[config.mk]
export PLATFORM = asap7
export DESIGN_NAME = inst_fetch
export DESIGN_NICKNAME = d
export VERILOG_FILES = /design/src/rtl/inst_fetch.sv
export SDC_FILE = /design/constraint.sdc
export NUM_CORES = 1
export LEC_CHECK = 0
export BUFFER_PORTS_ARGS = -buffer_cell BUFx2_ASAP7_75t_R
export CORE_ASPECT_RATIO = 1.2
export CORE_MARGIN = 1
export CORE_UTILIZATION = 30
export CORNER = TC
export DETAILED_ROUTE_END_ITERATION = 10
export HOLD_SLACK_MARGIN = 10.0
export PLACE_DENSITY_LB_ADDON = 0.05
export REMOVE_ABC_BUFFERS = 1
export SLEW_MARGIN = 20
export SYNTH_ARGS = -nofsm -noshare
export SYNTH_HDL_FRONTEND = slang
export SYNTH_SLANG_ARGS = --single-unit
[constraint.sdc]
# times in ps, capacitances in fF
create_clock -name clk -period 270 [get_ports clk]
set_input_delay 40.5 -clock clk [delete_from_list [all_inputs] [get_ports clk]]
set_output_delay 40.5 -clock clk [all_outputs]
set_load 3 [all_outputs]
[src/rtl/inst_fetch.sv]
// Instruction-fetch initiator: owns the PC, drives the ROM fetch port and
// buffers {pc, inst} pairs in a small FIFO for decode, with redirect flush.
module inst_fetch #(
  parameter logic [31:0] RESET_PC = 32'h0000_0000,
  parameter int          DEPTH    = 2
) (
  input  logic        clk,
  input  logic        rst_n,
  output logic        rom_ce,
  output logic [31:0] rom_addr,
  input  logic [31:0] rom_inst,
  input  logic        redirect_valid,
  input  logic [31:0] redirect_pc,
  output logic        id_valid,
  input  logic        id_ready,
  output logic [31:0] id_pc,
  output logic [31:0] id_inst
);

  localparam int AW = $clog2(DEPTH);
  localparam int CW = AW + 1;

  logic [31:0]   pc_r;
  logic          ce_r;
  logic [63:0]   mem_r [DEPTH];
  logic [AW-1:0] rd_ptr_r;
  logic [AW-1:0] wr_ptr_r;
  logic [CW-1:0] count_r;

  logic          full_s;
  logic          push_s;
  logic          pop_s;
  logic [31:0]   target_s;

  assign full_s   = (count_r == CW'(DEPTH));
  assign target_s = redirect_pc & 32'hFFFF_FFFC;

  // Fetch enable never looks at id_ready, so ready has no combinational path to ce.
  assign rom_ce   = ce_r & ~full_s;
  assign rom_addr = pc_r;
  assign push_s   = rom_ce & ~redirect_valid;
  assign pop_s    = id_valid & id_ready & ~redirect_valid;

  assign id_valid = (count_r != {CW{1'b0}});
  assign id_pc    = mem_r[rd_ptr_r][63:32];
  assign id_inst  = mem_r[rd_ptr_r][31:0];

  // PC, fetch enable and FIFO state; redirect flushes and outranks push/pop.
  always_ff @(posedge clk) begin
    if (!rst_n) begin
      pc_r     <= RESET_PC & 32'hFFFF_FFFC;
      ce_r     <= 1'b0;
      rd_ptr_r <= {AW{1'b0}};
      wr_ptr_r <= {AW{1'b0}};
      count_r  <= {CW{1'b0}};
      for (int i = 0; i < DEPTH; i++) begin
        mem_r[i] <= 64'd0;
      end
    end else begin
      ce_r <= 1'b1;
      if (redirect_valid) begin
        pc_r     <= target_s;
        rd_ptr_r <= {AW{1'b0}};
        wr_ptr_r <= {AW{1'b0}};
        count_r  <= {CW{1'b0}};
      end else begin
        if (push_s) begin
          mem_r[wr_ptr_r] <= {pc_r, rom_inst};
          wr_ptr_r        <= wr_ptr_r + AW'(1);
          pc_r            <= pc_r + 32'd4;
        end else begin
          pc_r <= pc_r;
        end
        if (pop_s) begin
          rd_ptr_r <= rd_ptr_r + AW'(1);
        end else begin
          rd_ptr_r <= rd_ptr_r;
        end
        case ({push_s, pop_s})
          2'b10:   count_r <= count_r + CW'(1);
          2'b01:   count_r <= count_r - CW'(1);
          default: count_r <= count_r;
        endcase
      end
    end
  end

endmodule

# Yosys cells after proc, flatten, opt, wreduce, memory -nomap -nowiden
# Memories as Yosys holds them, arrays and structs flattened. A register that Yosys moved wholly into a read port is not among the register bits.
# Cells that the tools add are included.
[word_totals]
reg_bits = 37
ramBits = 128
inputBits = 68
out_inout_bits = 98
elab_cells = 41
mem_count = 1
[op_classes]
addsub = 5
eq_ne = 3
muxes = 14
n_bitwise = 7
reduce_logical = 5
[mem_list]
columns = ["memory", "words", "word_bits", "read_ports", "rd_clocked_by_memory_dff", "wr", "line_no", "source"]
rows = [
  ["mem_r", 2, 64, 1, 1, 2, "25", "logic [63:0] mem_r [DEPTH];"],
]
[op_table]
columns = ["operator", "count"]
rows = [
  ["two-way mux 32 bit", 2],
  ["two-way mux 64 bit", 1],
  ["OR reduction 64 bit", 1],
  ["adder 32 x 3 -> 32 bit, second input constant", 1],
  ["two-way mux 1 bit", 10],
  ["nonzero test 2 bit", 3],
  ["AND 1 bit", 4],
  ["== test 2 bit, second input constant", 2],
  ["one-hot mux 2 bit (2 select lines)", 1],
  ["inverter 1 bit", 3],
  ["adder 1 bit, second input constant", 2],
  ["adder 2 x 1 -> 2 bit, second input constant", 1],
  ["== test 2 x 1 -> 1 bit, second input constant", 1],
  ["OR reduction 2 bit", 1],
  ["subtractor 2 x 1 -> 2 bit, second input constant", 1],
]

# Longest topological paths before layout
# Gate-level depths: netlist of run 1.
[depth]
depth_word = 10
mapped_depth = 9
depth_no_buf = 6

# Worst setup path after synthesis of run 1
# No wires, ideal clock.
[synth_timing]
path_type = "register to register"
start = "reg pc_r[2] (netlist: rom_addr[2])"
end = "reg pc_r[27] (netlist: rom_addr[27])"
arrival_time_ps = 270.9
required_time_ps = 249.7
slack_ps = -21.3
stages_incl_launch_ff = 7
n_path_buf = 1
synth_period_minus_slack_ps = 291.3
cell_sequence = "DFFHQNx1 > BUFx6f > OR4x2 > OR4x2 > OR5x1 > NAND2x1 > AO32x2"
[synth_between]
elab_chain_cells = 3
[synth_rtl]
columns = ["element", "line_no", "source"]
rows = [
  ["start, declared", "23", "logic [31:0] pc_r;"],
  ["start signal, assigned", "51", "pc_r <= RESET_PC & 32'hFFFF_FFFC;"],
  ["start signal, assigned", "62", "pc_r <= target_s;"],
  ["start signal, assigned", "70", "pc_r <= pc_r + 32'd4;"],
  ["adder 32 x 3 -> 32 bit", "70", ""],
  ["two-way mux 32 bit", "67", "if (push_s) begin"],
  ["two-way mux 32 bit", "61", "if (redirect_valid) begin"],
]
# No other way between the ends. The select of a mux whose other input is x is not followed.
# A chain may end at the register's enable or synchronous reset.

==> metrics, run 1 <==
I/O pins 166; CP Capture Type primary output; endpoints failing hold 0; clock root buffer BUFx4; Critical Path Source Type flop; Core Area 361.5 um2; port buffer count about 160; hold crit path type in -> reg; All-Layer GR Usage 0.08078; Max transition margin 0.6580; R2R setup slack -5 ps; fin crit share 1.202; Lkg Pwr 157.6 nW; routed wire length between 3 and 4 mm; area growth from synthesis to layout 37.69%; Clock Latency Late Sink 86 ps; CTS tree done; Reg2Reg Capture Point rom_addr[22]; most frequent cells in the layout BUFx2 (286), DFFHQNx1 (159), INVx1 (128), BUFx3 (80), OA21x2 (78); Max Cap Viol 0; vias in the first global route about 8600; grt total ovfl 0; count of state elements after synthesis 160; Syn. warnings 1; worst slew pin tran 109.4 ps; maximum VDD drop 3.617 mV; Pre-Repair DR Iteration Count 4; number of H-tree levels 4; FMAX approximately 3000 MHz; Setup CP Type reg -> out; synthesized area per cell 0.1248 um2; hpwl dp 1.978 mm; # rows 77; leading cell type in the layout, fill and taps excluded BUFx2; Power, Total 0.001682 W; DP Area 126.1 um2; DIE AREA approximately 440 um2; CTS buffer count 17; reg2reg path depth 6; failing checks negative setup slack; pwr dens 11190 nW/um2; Final Setup Violations 64; sequential area share after synthesis 0.4272; die width 19.42 um; Die Ht ~23 um; Vias 9122; initial DRC count around 190; first-pass GRT wire length 4.524 mm; Worst Path Required 230 ps; Via density 6.548; crit path max fanout 16; Nets around 1300; Final Util 0.4159; setup tns final -3107 ps; Hold Crit Depth 4; Antenna Nets Post-Route 0; Worst-path clk slew 16 ps; Yosys cell types 36; WP data arrival 284 ps; Synth Cell Area roughly 110 um2; # DRC 0; status complete, but fails checks; share of cells above drive strength 1 0.4802; CTS max path bufs 2; Gate Count Post-Synth roughly 880; Final GP Congestion 0.5400; number of antenna diodes 0; R2R Path Start rom_addr[11]; Worst Min Path Start redirect_pc[27]; hold endpoint rom_addr[27]; Clock Skew 5.374 ps; routed wire length per instance 2.221 um; largest net degree at the start of global routing 61; Initial Utilization 0.3021; Final Critical Period between 300 and 400 ps; clk sink count 160; worst setup margin -54.61 ps; Final Max Tran Viols 0; unrepaired setup endpoints after global routing true; post-route cell area around 150 um2
-- state kept, by name (all words and copies together) (netlist names), named ones only --
register and cells:
ce_r 1, wr_ptr_r 1, rom_addr 30, mem_r 124
count_r 2, rd_ptr_r 1
-- cell usage after synthesis, drive strengths merged --
cell type	instances	share of area
AOI21	5	0.0053
OR3	19	0.015
XNOR2	4	0.0060
OAI21	8	0.0085
OA211	6	0.0064
TIELO	1	0.00040
AND4	1	0.00093
OAI22	30	0.040
AND3	73	0.058
AO22	8	0.0096
AOI211	3	0.0048
AO211	1	0.0021
OR2	9	0.0077
AO221	1	0.0013
OA21	78	0.073
NAND2	75	0.060
INV	132	0.053
NOR2	15	0.012
AO32	47	0.050
OR5	5	0.0055
NOR3	1	0.0015
AO21	69	0.055
AND2	23	0.018
AOI22	1	0.0013
OR4	19	0.018
BUF	81	0.057
DFFHQN	160	0.43
-- critical path, stage by stage, from the launching register on --
cell	delay [ps]
DFFHQNx3	75
BUFx12f	27
BUFx12f	23
NAND2x1	16
OA21x2	22
BUFx2	22
-- repair_timing --
| item | CTS | global route |
|---|---|---|
| gates resized for setup | 57 | 66 |
| cloned | 2 | 6 |
| hold buffers | 155 | 5 |
| hold endpoints to repair | 98 | 5 |
| pin swaps | 8 | 15 |
| setup buffers | 8 | 12 |
| setup endpoints to repair | 74 | 137 |
-- worst max path at each step --
stage                    to  slack [ps]  cells after the start
2_1_floorplan    id_inst[0]        -310                      1
3_3_place_gp   rom_addr[27]         -15                      5
3_5_place_dp   rom_addr[27]         -15                      5
4_1_cts         id_inst[19]         -56                      5
5_1_grt            id_pc[4]         -65                      5
6_report        id_inst[11]         -55                      5
-- layout make-up --
type | instances | area, um2
Inverter | 132 | 5.861
Fill cell | 1951 | 211.1
Timing Repair Buffer | 413 | 36.09
Multi-Input combinational cell | 501 | 51.80
Tie cell | 4 | 0.1750
Sequential cell | 160 | 46.69
Tap cell | 154 | 4.491
Clock buffer | 27 | 5.118
Clock inverter | 2 | 0.1458
-- per-stage QoR --
step | hold WS (ps) | std cells | setup WS [ps]
2_1_floorplan | 29.89 | 797 | -310.2
3_3_place_gp | 53.79 | 1177 | -15.04
3_5_place_dp | 53.68 | 1177 | -15.35
4_1_cts | 10.73 | 1371 | -55.60
5_1_grt | 10.74 | 1393 | -65.36
6_report | 16.35 | 1393 | -54.61
-- logic make-up (layout without fill, tap and decap cells) --
logic type,Yosys count,in the layout,share of synthesized area
other cells,1,4,0.0004005
flops,160,160,0.4272
xor+xnor,4,4,0.006008
buf+inv,213,574,0.1101
simple gates,240,240,0.1981
compound gates,257,257,0.2581
-- where the power goes --
| group | switching, W | internal, W | total (W) |
|---|---|---|---|
| logic | 0.000134 | 0.000147 | 0.000281 |
| registers | 0.0000162 | 0.000733 | 0.000749 |
| clock network | 0.000262 | 0.000390 | 0.000652 |
-- per-layer routing --
layer,global-route usage,part of all wire,wire [um],vias to the layer above
M4,0.02687,0.059,183,83
M7,0,0,0,-
M5,0.01885,0.021,65,0
M1,-,-,-,3671
M3,0.1641,0.48,1498,359
M6,0,0,0,0
M2,0.1833,0.44,1346,5009
No activity file was read; power rests on OpenSTA's default activity.
==> run 2: changes to the inputs <==
--- a/config.mk
+++ b/config.mk
@@ -11,6 +11,7 @@
 export CORE_UTILIZATION = 30
 export CORNER = TC
 export DETAILED_ROUTE_END_ITERATION = 10
+export GPL_TIMING_DRIVEN = 0
 export HOLD_SLACK_MARGIN = 10.0
 export PLACE_DENSITY_LB_ADDON = 0.05
 export REMOVE_ABC_BUFFERS = 1
==> constraint.sdc (replaced) <==
# times in ps, capacitances in fF
create_clock -name clk -period 361 [get_ports clk]
set_input_delay 54.15 -clock clk [delete_from_list [all_inputs] [get_ports clk]]
set_output_delay 54.15 -clock clk [all_outputs]
set_load 3 [all_outputs]
==> run 2 against run 1 <==
Clock skew rose by 0.11 ps; final cell count shrank 8.3%; critical path type unchanged; total power fell by 28%; via count shrank 4.5%; non-clock buffer count is 118 lower; routed wire length up 2.8%; critical endpoint is now id_inst[20]; the flow now finishes without violations; core utilization is 2.8 points lower; cell area shrank 6.7%; clock power shrank 30%; combinational power decreased by 38%; global-route usage up 0.46 points.
==> metrics, run 2 (synthesis results as in run 1) <==
status completed (was complete, but fails checks); Die Ht 22.90 um (unchanged); FMAX ~2800 MHz; endpoints failing hold 0 (unchanged); slowest cell on the critical path DFFHQNx3 (unchanged); Antenna Nets Post-Route 0 (unchanged); CP Cell Sequence BUFx16f, BUFx16f, NAND2x1, OA21x2, BUFx3 (was BUFx12f, BUFx12f, NAND2x1, OA21x2, BUFx2); reg2reg path depth 6 (unchanged); Nets 1182 (was 1297); pwr dens 8589 nW/um2 (was 11190 nW/um2); Max Cap Viol 0 (unchanged); routed wire length 3.180 mm (was 3.094 mm); Final Setup Violations 0 (was 64); Comb pwr share 0.145 (was 0.167); # rows 77 (unchanged); CP Capture Type primary output (unchanged); WHS 19.56 ps (was 16.35 ps); leading cell type in the layout, fill and taps excluded BUFx2 (unchanged); initial DRC count 246 (was 188); Initial Utilization 0.3021 (unchanged); All-Layer GR Usage 0.08536 (was 0.08078); Sw Share 0.2553 (was 0.2453); Worst Min Path Start redirect_pc[2] (was redirect_pc[27]); Via density 6.820 (was 6.548); CTS tree done (unchanged); Multi-input gate area 51.88 um2 (was 51.80 um2); worst slew pin tran 153.9 ps (was 109.4 ps); Vias 8716 (was 9122); Lkg Pwr 143.1 nW (was 157.6 nW); Pre-Repair DR Iteration Count 4 (unchanged); Core Area 361.5 um2 (unchanged); fin crit share 0.9810; most frequent cells in the layout BUFx2 (237), DFFHQNx1 (157), INVx1 (129), OA21x2 (78), AND3x1 (73) (was BUFx2 (286), DFFHQNx1 (159), INVx1 (128), BUFx3 (80), OA21x2 (78)); WL M2 1.393 mm (was 1.346 mm); # DRC 0 (unchanged); # fillers 1916 (was 1951); port buffer count 159 (unchanged); number of H-tree levels 4 (unchanged); Final Util 0.3880 (was 0.4159); grt total ovfl 0 (unchanged); share of power burned in registers 0.474 (was 0.445); WL M4 181 um (was 183 um); maximum VDD drop 2.795 mV (was 3.617 mV); Reg2Reg Capture Point mem_r[1][58] (was rom_addr[22]); unrepaired setup endpoints after global routing true (unchanged); Clock power frac 0.381 (was 0.388); max FFs per register 124 (unchanged); Critical Path Source Type flop (unchanged); Internal 0.0008970 W (was 0.001269 W); Hold Crit Depth 4 (unchanged); Clock Skew 5.479 ps (was 5.374 ps); hold endpoint rom_addr[2] (was rom_addr[27]); CP most frequent cell BUFx16f (was BUFx12f); register area 46.71 um2 (was 46.69 um2); CTS max path bufs 2 (unchanged); R2R setup slack 13 ps (was -5 ps); die width 19.42 um (unchanged); Sw Pwr 0.0003075 W (was 0.0004128 W); hpwl dp 1.962 mm (was 1.978 mm); hold crit path type in -> reg (unchanged); Final GP Congestion 0.5251 (was 0.5400); Clock Latency Late Sink 86 ps (about the same); worst setup margin 6.867 ps (was -54.61 ps); M3 wire len 1.535 mm (was 1.498 mm); CP peak stage delay 86 ps (was 75 ps); I/O pins 166 (unchanged); Final Critical Period 354.1 ps; clock root buffer BUFx4 (unchanged); Worst Path Required 307 ps (was 230 ps); DIE AREA 444.6 um2 (unchanged); Setup WS pre-CTS -127.4 ps (was -15.35 ps); area growth from synthesis to layout 28.44% (was 37.69%); vias in the first global route 8214 (was 8562); first-pass GRT wire length 4.654 mm (was 4.524 mm); R2R Path Start ce_r (was rom_addr[11]); Final Max Tran Viols 0 (unchanged); crit path max fanout 8 (was 16); CTS buffer count 17 (unchanged); number of antenna diodes 0 (unchanged); share of cells above drive strength 1 0.4253 (was 0.4802); Setup CP Type reg -> out (unchanged); Power, Total 0.001205 W (was 0.001682 W); WP data arrival 300 ps (was 284 ps); Worst-path clk slew 17 ps (was 16 ps); largest net degree at the start of global routing 49 (was 61); most flop-heavy register mem_r (unchanged); Max transition margin 0.5190 (was 0.6580); routed wire length per instance 2.488 um (was 2.221 um); clk sink count 160 (unchanged)
[run 2: cell types whose count changed in the layout (fill, tap and decap cells not counted), sizes merged]
cell   change
BUF      -119
INV        +1
OA211      +2
AO21       +1
[run 2: power groups by stage]
stage | Clock (W) | Sequential [W] | Combinational (W)
after floorplan | 0 | 0.000585 | 0.0000887
after global placement | 0 | 0.000589 | 0.000143
after detailed placement | 0 | 0.000587 | 0.000149
after CTS | 0.000468 | 0.000570 | 0.000172
after global routing | 0.000487 | 0.000571 | 0.000184
final | 0.000459 | 0.000571 | 0.000175
[run 2: how the worst max path moves through the flow]
stage,from,to,cells after the start
finish,flop,id_inst[20],5
global route,flop,id_inst[19],4
CTS,flop,id_inst[24],5
detailed placement,redirect_valid,mem_r[1][58],8
global placement,flop,id_pc[19],2
floorplan,flop,id_inst[0],1
[run 2: metrics by stage]
stage / setup TNS (ps) / area (um2) / instances
final: 0 / 140.3 / 1278
after global routing: -223.6 / 140.3 / 1278
after CTS: 0 / 137.8 / 1272
after detailed placement: -12520 / 123.7 / 1131
after global placement: -65374 / 119.2 / 1110
after floorplan: -22570 / 103.1 / 797
[run 2: what timing repair did]
| item | 4_1_cts | 5_1_grt |
|---|---|---|
| hold buffers | 95 | 2 |
| resized for setup | 10 | 47 |
| hold endpoints to repair | 93 | 2 |
| cloned | 6 | 3 |
| pin swaps | 2 | 3 |
| setup buffers | 11 | 1 |
| endpoints found under the setup margin | 170 | 89 |
[run 2: area by class of cell]
| class | instances | share of cell area |
|---|---|---|
| clock inverters | 3 | 0.001767 |
| well taps | 154 | 0.03202 |
| repair buffers | 295 | 0.1878 |
| multi-input cells | 504 | 0.3699 |
| clock buffers | 26 | 0.03274 |
| tie cells | 4 | 0.001247 |
| flip-flops and latches | 160 | 0.3331 |
| inverters | 132 | 0.04148 |
[run 2: per-layer routing]
metal,global-route usage,part of all wire,vias to the layer above
M7,0,0,-
M5,0.01939,0.022,0
M1,-,-,3450
M3,0.1734,0.48,367
M4,0.02652,0.057,84
M2,0.1960,0.44,4815
M6,0,0,0
[run 2: critical path: cells and delay by family, from the launching register on]
family,cells,cell delay (ps)
AOI/OAI and AO/OA,1,23
DFF,1,86
buffers and inverters,3,77
and+or+nand+nor,1,15
==> run 3: changes to the inputs <==
--- a/config.mk
+++ b/config.mk
@@ -5,7 +5,7 @@
 export SDC_FILE = /design/constraint.sdc
 export NUM_CORES = 1
 export LEC_CHECK = 0
-export BUFFER_PORTS_ARGS = -buffer_cell BUFx2_ASAP7_75t_R
+export BUFFER_PORTS_ARGS = -buffer_cell BUFx4_ASAP7_75t_R
 export CORE_ASPECT_RATIO = 1.2
 export CORE_MARGIN = 1
 export CORE_UTILIZATION = 30
==> run 3 against run 2 <==
The flow now finishes with violations (negative setup slack); worst hold slack worse by 2.7 ps; final cell count is 0.63% lower; non-clock buffer count fell by 11; first-iteration DRC count fell by 31%; flip-flop and latch count unchanged; count of clock-buffer cells in the layout unchanged; core utilization grew 1.2 points; die area did not move; register-to-register slack about the same; combinational power increased by 7%; highest routed layer unchanged.
==> metrics, run 3 (synthesis results as in run 1) <==
Reg2Reg Capture Point mem_r[1][19] (was mem_r[1][58]); Setup CP Type reg -> out (unchanged); Final Max Tran Viols 0 (unchanged); # DRC 0 (unchanged); Core Area 361.5 um2 (unchanged); Antenna Nets Post-Route 0 (unchanged); Initial Utilization 0.3021 (unchanged); Max transition margin 0.2456 (was 0.5190); CTS max path bufs 2 (unchanged); clk sink count 160 (unchanged); number of H-tree levels 4 (unchanged); Setup WS pre-CTS -152.3 ps (was -127.4 ps); hold crit path type in -> reg (unchanged); WP data arrival 316 ps (was 300 ps); Nets 1171 (was 1182); max FFs per register 124 (unchanged); status complete, but fails checks (was completed); Final GP Congestion 0.5223 (was 0.5251); Final Setup Violations 2 (was 0); leading cell type in the layout, fill and taps excluded DFFHQNx1 (was BUFx2); Clock Skew 5.824 ps (was 5.479 ps); I/O pins 166 (unchanged); Vias 8667 (was 8716); post-route cell area 144.6 um2 (was 140.3 um2); most flop-heavy register mem_r (unchanged); maximum VDD drop 2.816 mV (was 2.795 mV); Die Ht 22.90 um (unchanged); pwr dens 9068 nW/um2 (was 8589 nW/um2); FMAX 2698 MHz (was 2824 MHz); routed wire length per instance 2.407 um (was 2.488 um); R2R Path Start ce_r (unchanged); clock root buffer BUFx4 (unchanged); area growth from synthesis to layout 32.46% (was 28.44%); port buffer count 159 (unchanged); R2R setup slack 12 ps (was 13 ps); CTS buffer count 17 (unchanged); Critical Path Source Type flop (unchanged); Critical Path End id_inst[3] (was id_inst[20]); number of antenna diodes 0 (unchanged); vias in the first global route 7753 (was 8214); crit path max fanout 34 (was 8); most frequent cells in the layout DFFHQNx1 (156), BUFx4 (142), INVx1 (129), BUFx2 (88), OA21x2 (78) (was BUFx2 (237), DFFHQNx1 (157), INVx1 (129), OA21x2 (78), AND3x1 (73)); DP Area 127.9 um2 (was 123.7 um2); failing checks negative setup slack; Via density 6.824 (was 6.820); WHS 16.82 ps (was 19.56 ps); initial DRC count 169 (was 246); Clock Latency Late Sink 87 ps (was 86 ps); Worst Path Required 307 ps (about the same); Final Critical Period 370.6 ps (was 354.1 ps); unrepaired setup endpoints after global routing true (unchanged); CTS tree done (unchanged); Pre-Repair DR Iteration Count 4 (unchanged); Final Util 0.4001 (was 0.3880); Worst-path clk slew 17 ps (about the same); largest net degree at the start of global routing 102 (was 49); fin crit share 1.027 (was 0.9810); Lkg Pwr 152.7 nW (was 143.1 nW); # rows 77 (unchanged); Max Cap Viol 0 (unchanged); All-Layer GR Usage 0.08110 (was 0.08536); worst slew pin tran 241.4 ps (was 153.9 ps); hpwl dp 1.903 mm (was 1.962 mm); endpoints failing hold 0 (unchanged); CP Capture Type primary output (unchanged); DIE AREA 444.6 um2 (unchanged); share of cells above drive strength 1 0.4265 (was 0.4253); reg2reg path depth 7 (was 6); first-pass GRT wire length 4.444 mm (was 4.654 mm); die width 19.42 um (unchanged); worst setup margin -9.601 ps (was 6.867 ps); grt total ovfl 0 (unchanged); routed wire length 3.057 mm (was 3.180 mm); # fillers 1842 (was 1916)
## run 3: changes by cell type in the layout (fill, tap and decap cells not counted), sizes merged
cell,before,now
BUF,321,310
INV,135,138
## run 3: critical path, cell delays in order (launching register included)
cell and delay [ps]:
DFFHQNx3 77, BUFx12f 27, BUFx16f 26, NAND2x1 23, OA21x2 25, BUFx4 26
## run 3: repair_timing
item                                    in CTS  in global routing
setup buffers                                6                  9
resized for setup                            4                 57
endpoints found under the setup margin     163                 74
hold endpoints to repair                    76                 32
hold buffers                                57                 31
gates cloned                                 3                  2
pin swaps                                    1                  1
## run 3: area by class of cell
type                    instances  area, um2  area share
flip-flops and latches        160      46.74      0.3232
inverters                     132      5.817     0.04022
repair buffers                284      29.03      0.2007
tie cells                       4     0.1750    0.001210
multi-input cells             504      52.17      0.3606
well taps                     154      4.491     0.03105
clock buffers                  26      5.642     0.03901
clock inverters                 6     0.5832    0.004032
## run 3: metal layers
layer | routed length, um | global-route usage | vias to the layer above
M7 | 0 | 0 | -
M6 | 0 | 0 | 0
M5 | 75 | 0.02057 | 0
M4 | 188 | 0.02713 | 79
M3 | 1455 | 0.1595 | 372
M2 | 1338 | 0.1888 | 4786
M1 | - | - | 3430
## run 3: how the worst min path moves through the flow
| stage | start | to | slack, ps | cells after the start |
|---|---|---|---|---|
| 3_3_place_gp | rom_addr[31] | mem_r[0][63] | 53 | 1 |
| 6_report | rom_inst[5] | mem_r[0][5] | 17 | 3 |
| 2_1_floorplan | rst_n | ce_r | 44 | 0 |
| 5_1_grt | rom_inst[24] | mem_r[0][24] | 10 | 3 |
| 4_1_cts | rom_inst[18] | mem_r[1][18] | 10 | 3 |
| 3_5_place_dp | rom_addr[31] | mem_r[0][63] | 53 | 1 |
## run 3: metrics by stage
stage | cells | TNS (ps) | power [W]
2_1_floorplan | 797 | -22570 | 0.0006738
3_3_place_gp | 1110 | -54872 | 0.0007487
3_5_place_dp | 1130 | -12073 | 0.0007515
4_1_cts | 1228 | 0 | 0.001311
5_1_grt | 1270 | -234.8 | 0.001350
6_report | 1270 | -11.15 | 0.001312
## run 3: where the power goes
part,switching [W],internal (W)
sequential,0.0000228,0.000548
clock,0.000218,0.000335
combinational,0.0000848,0.000103
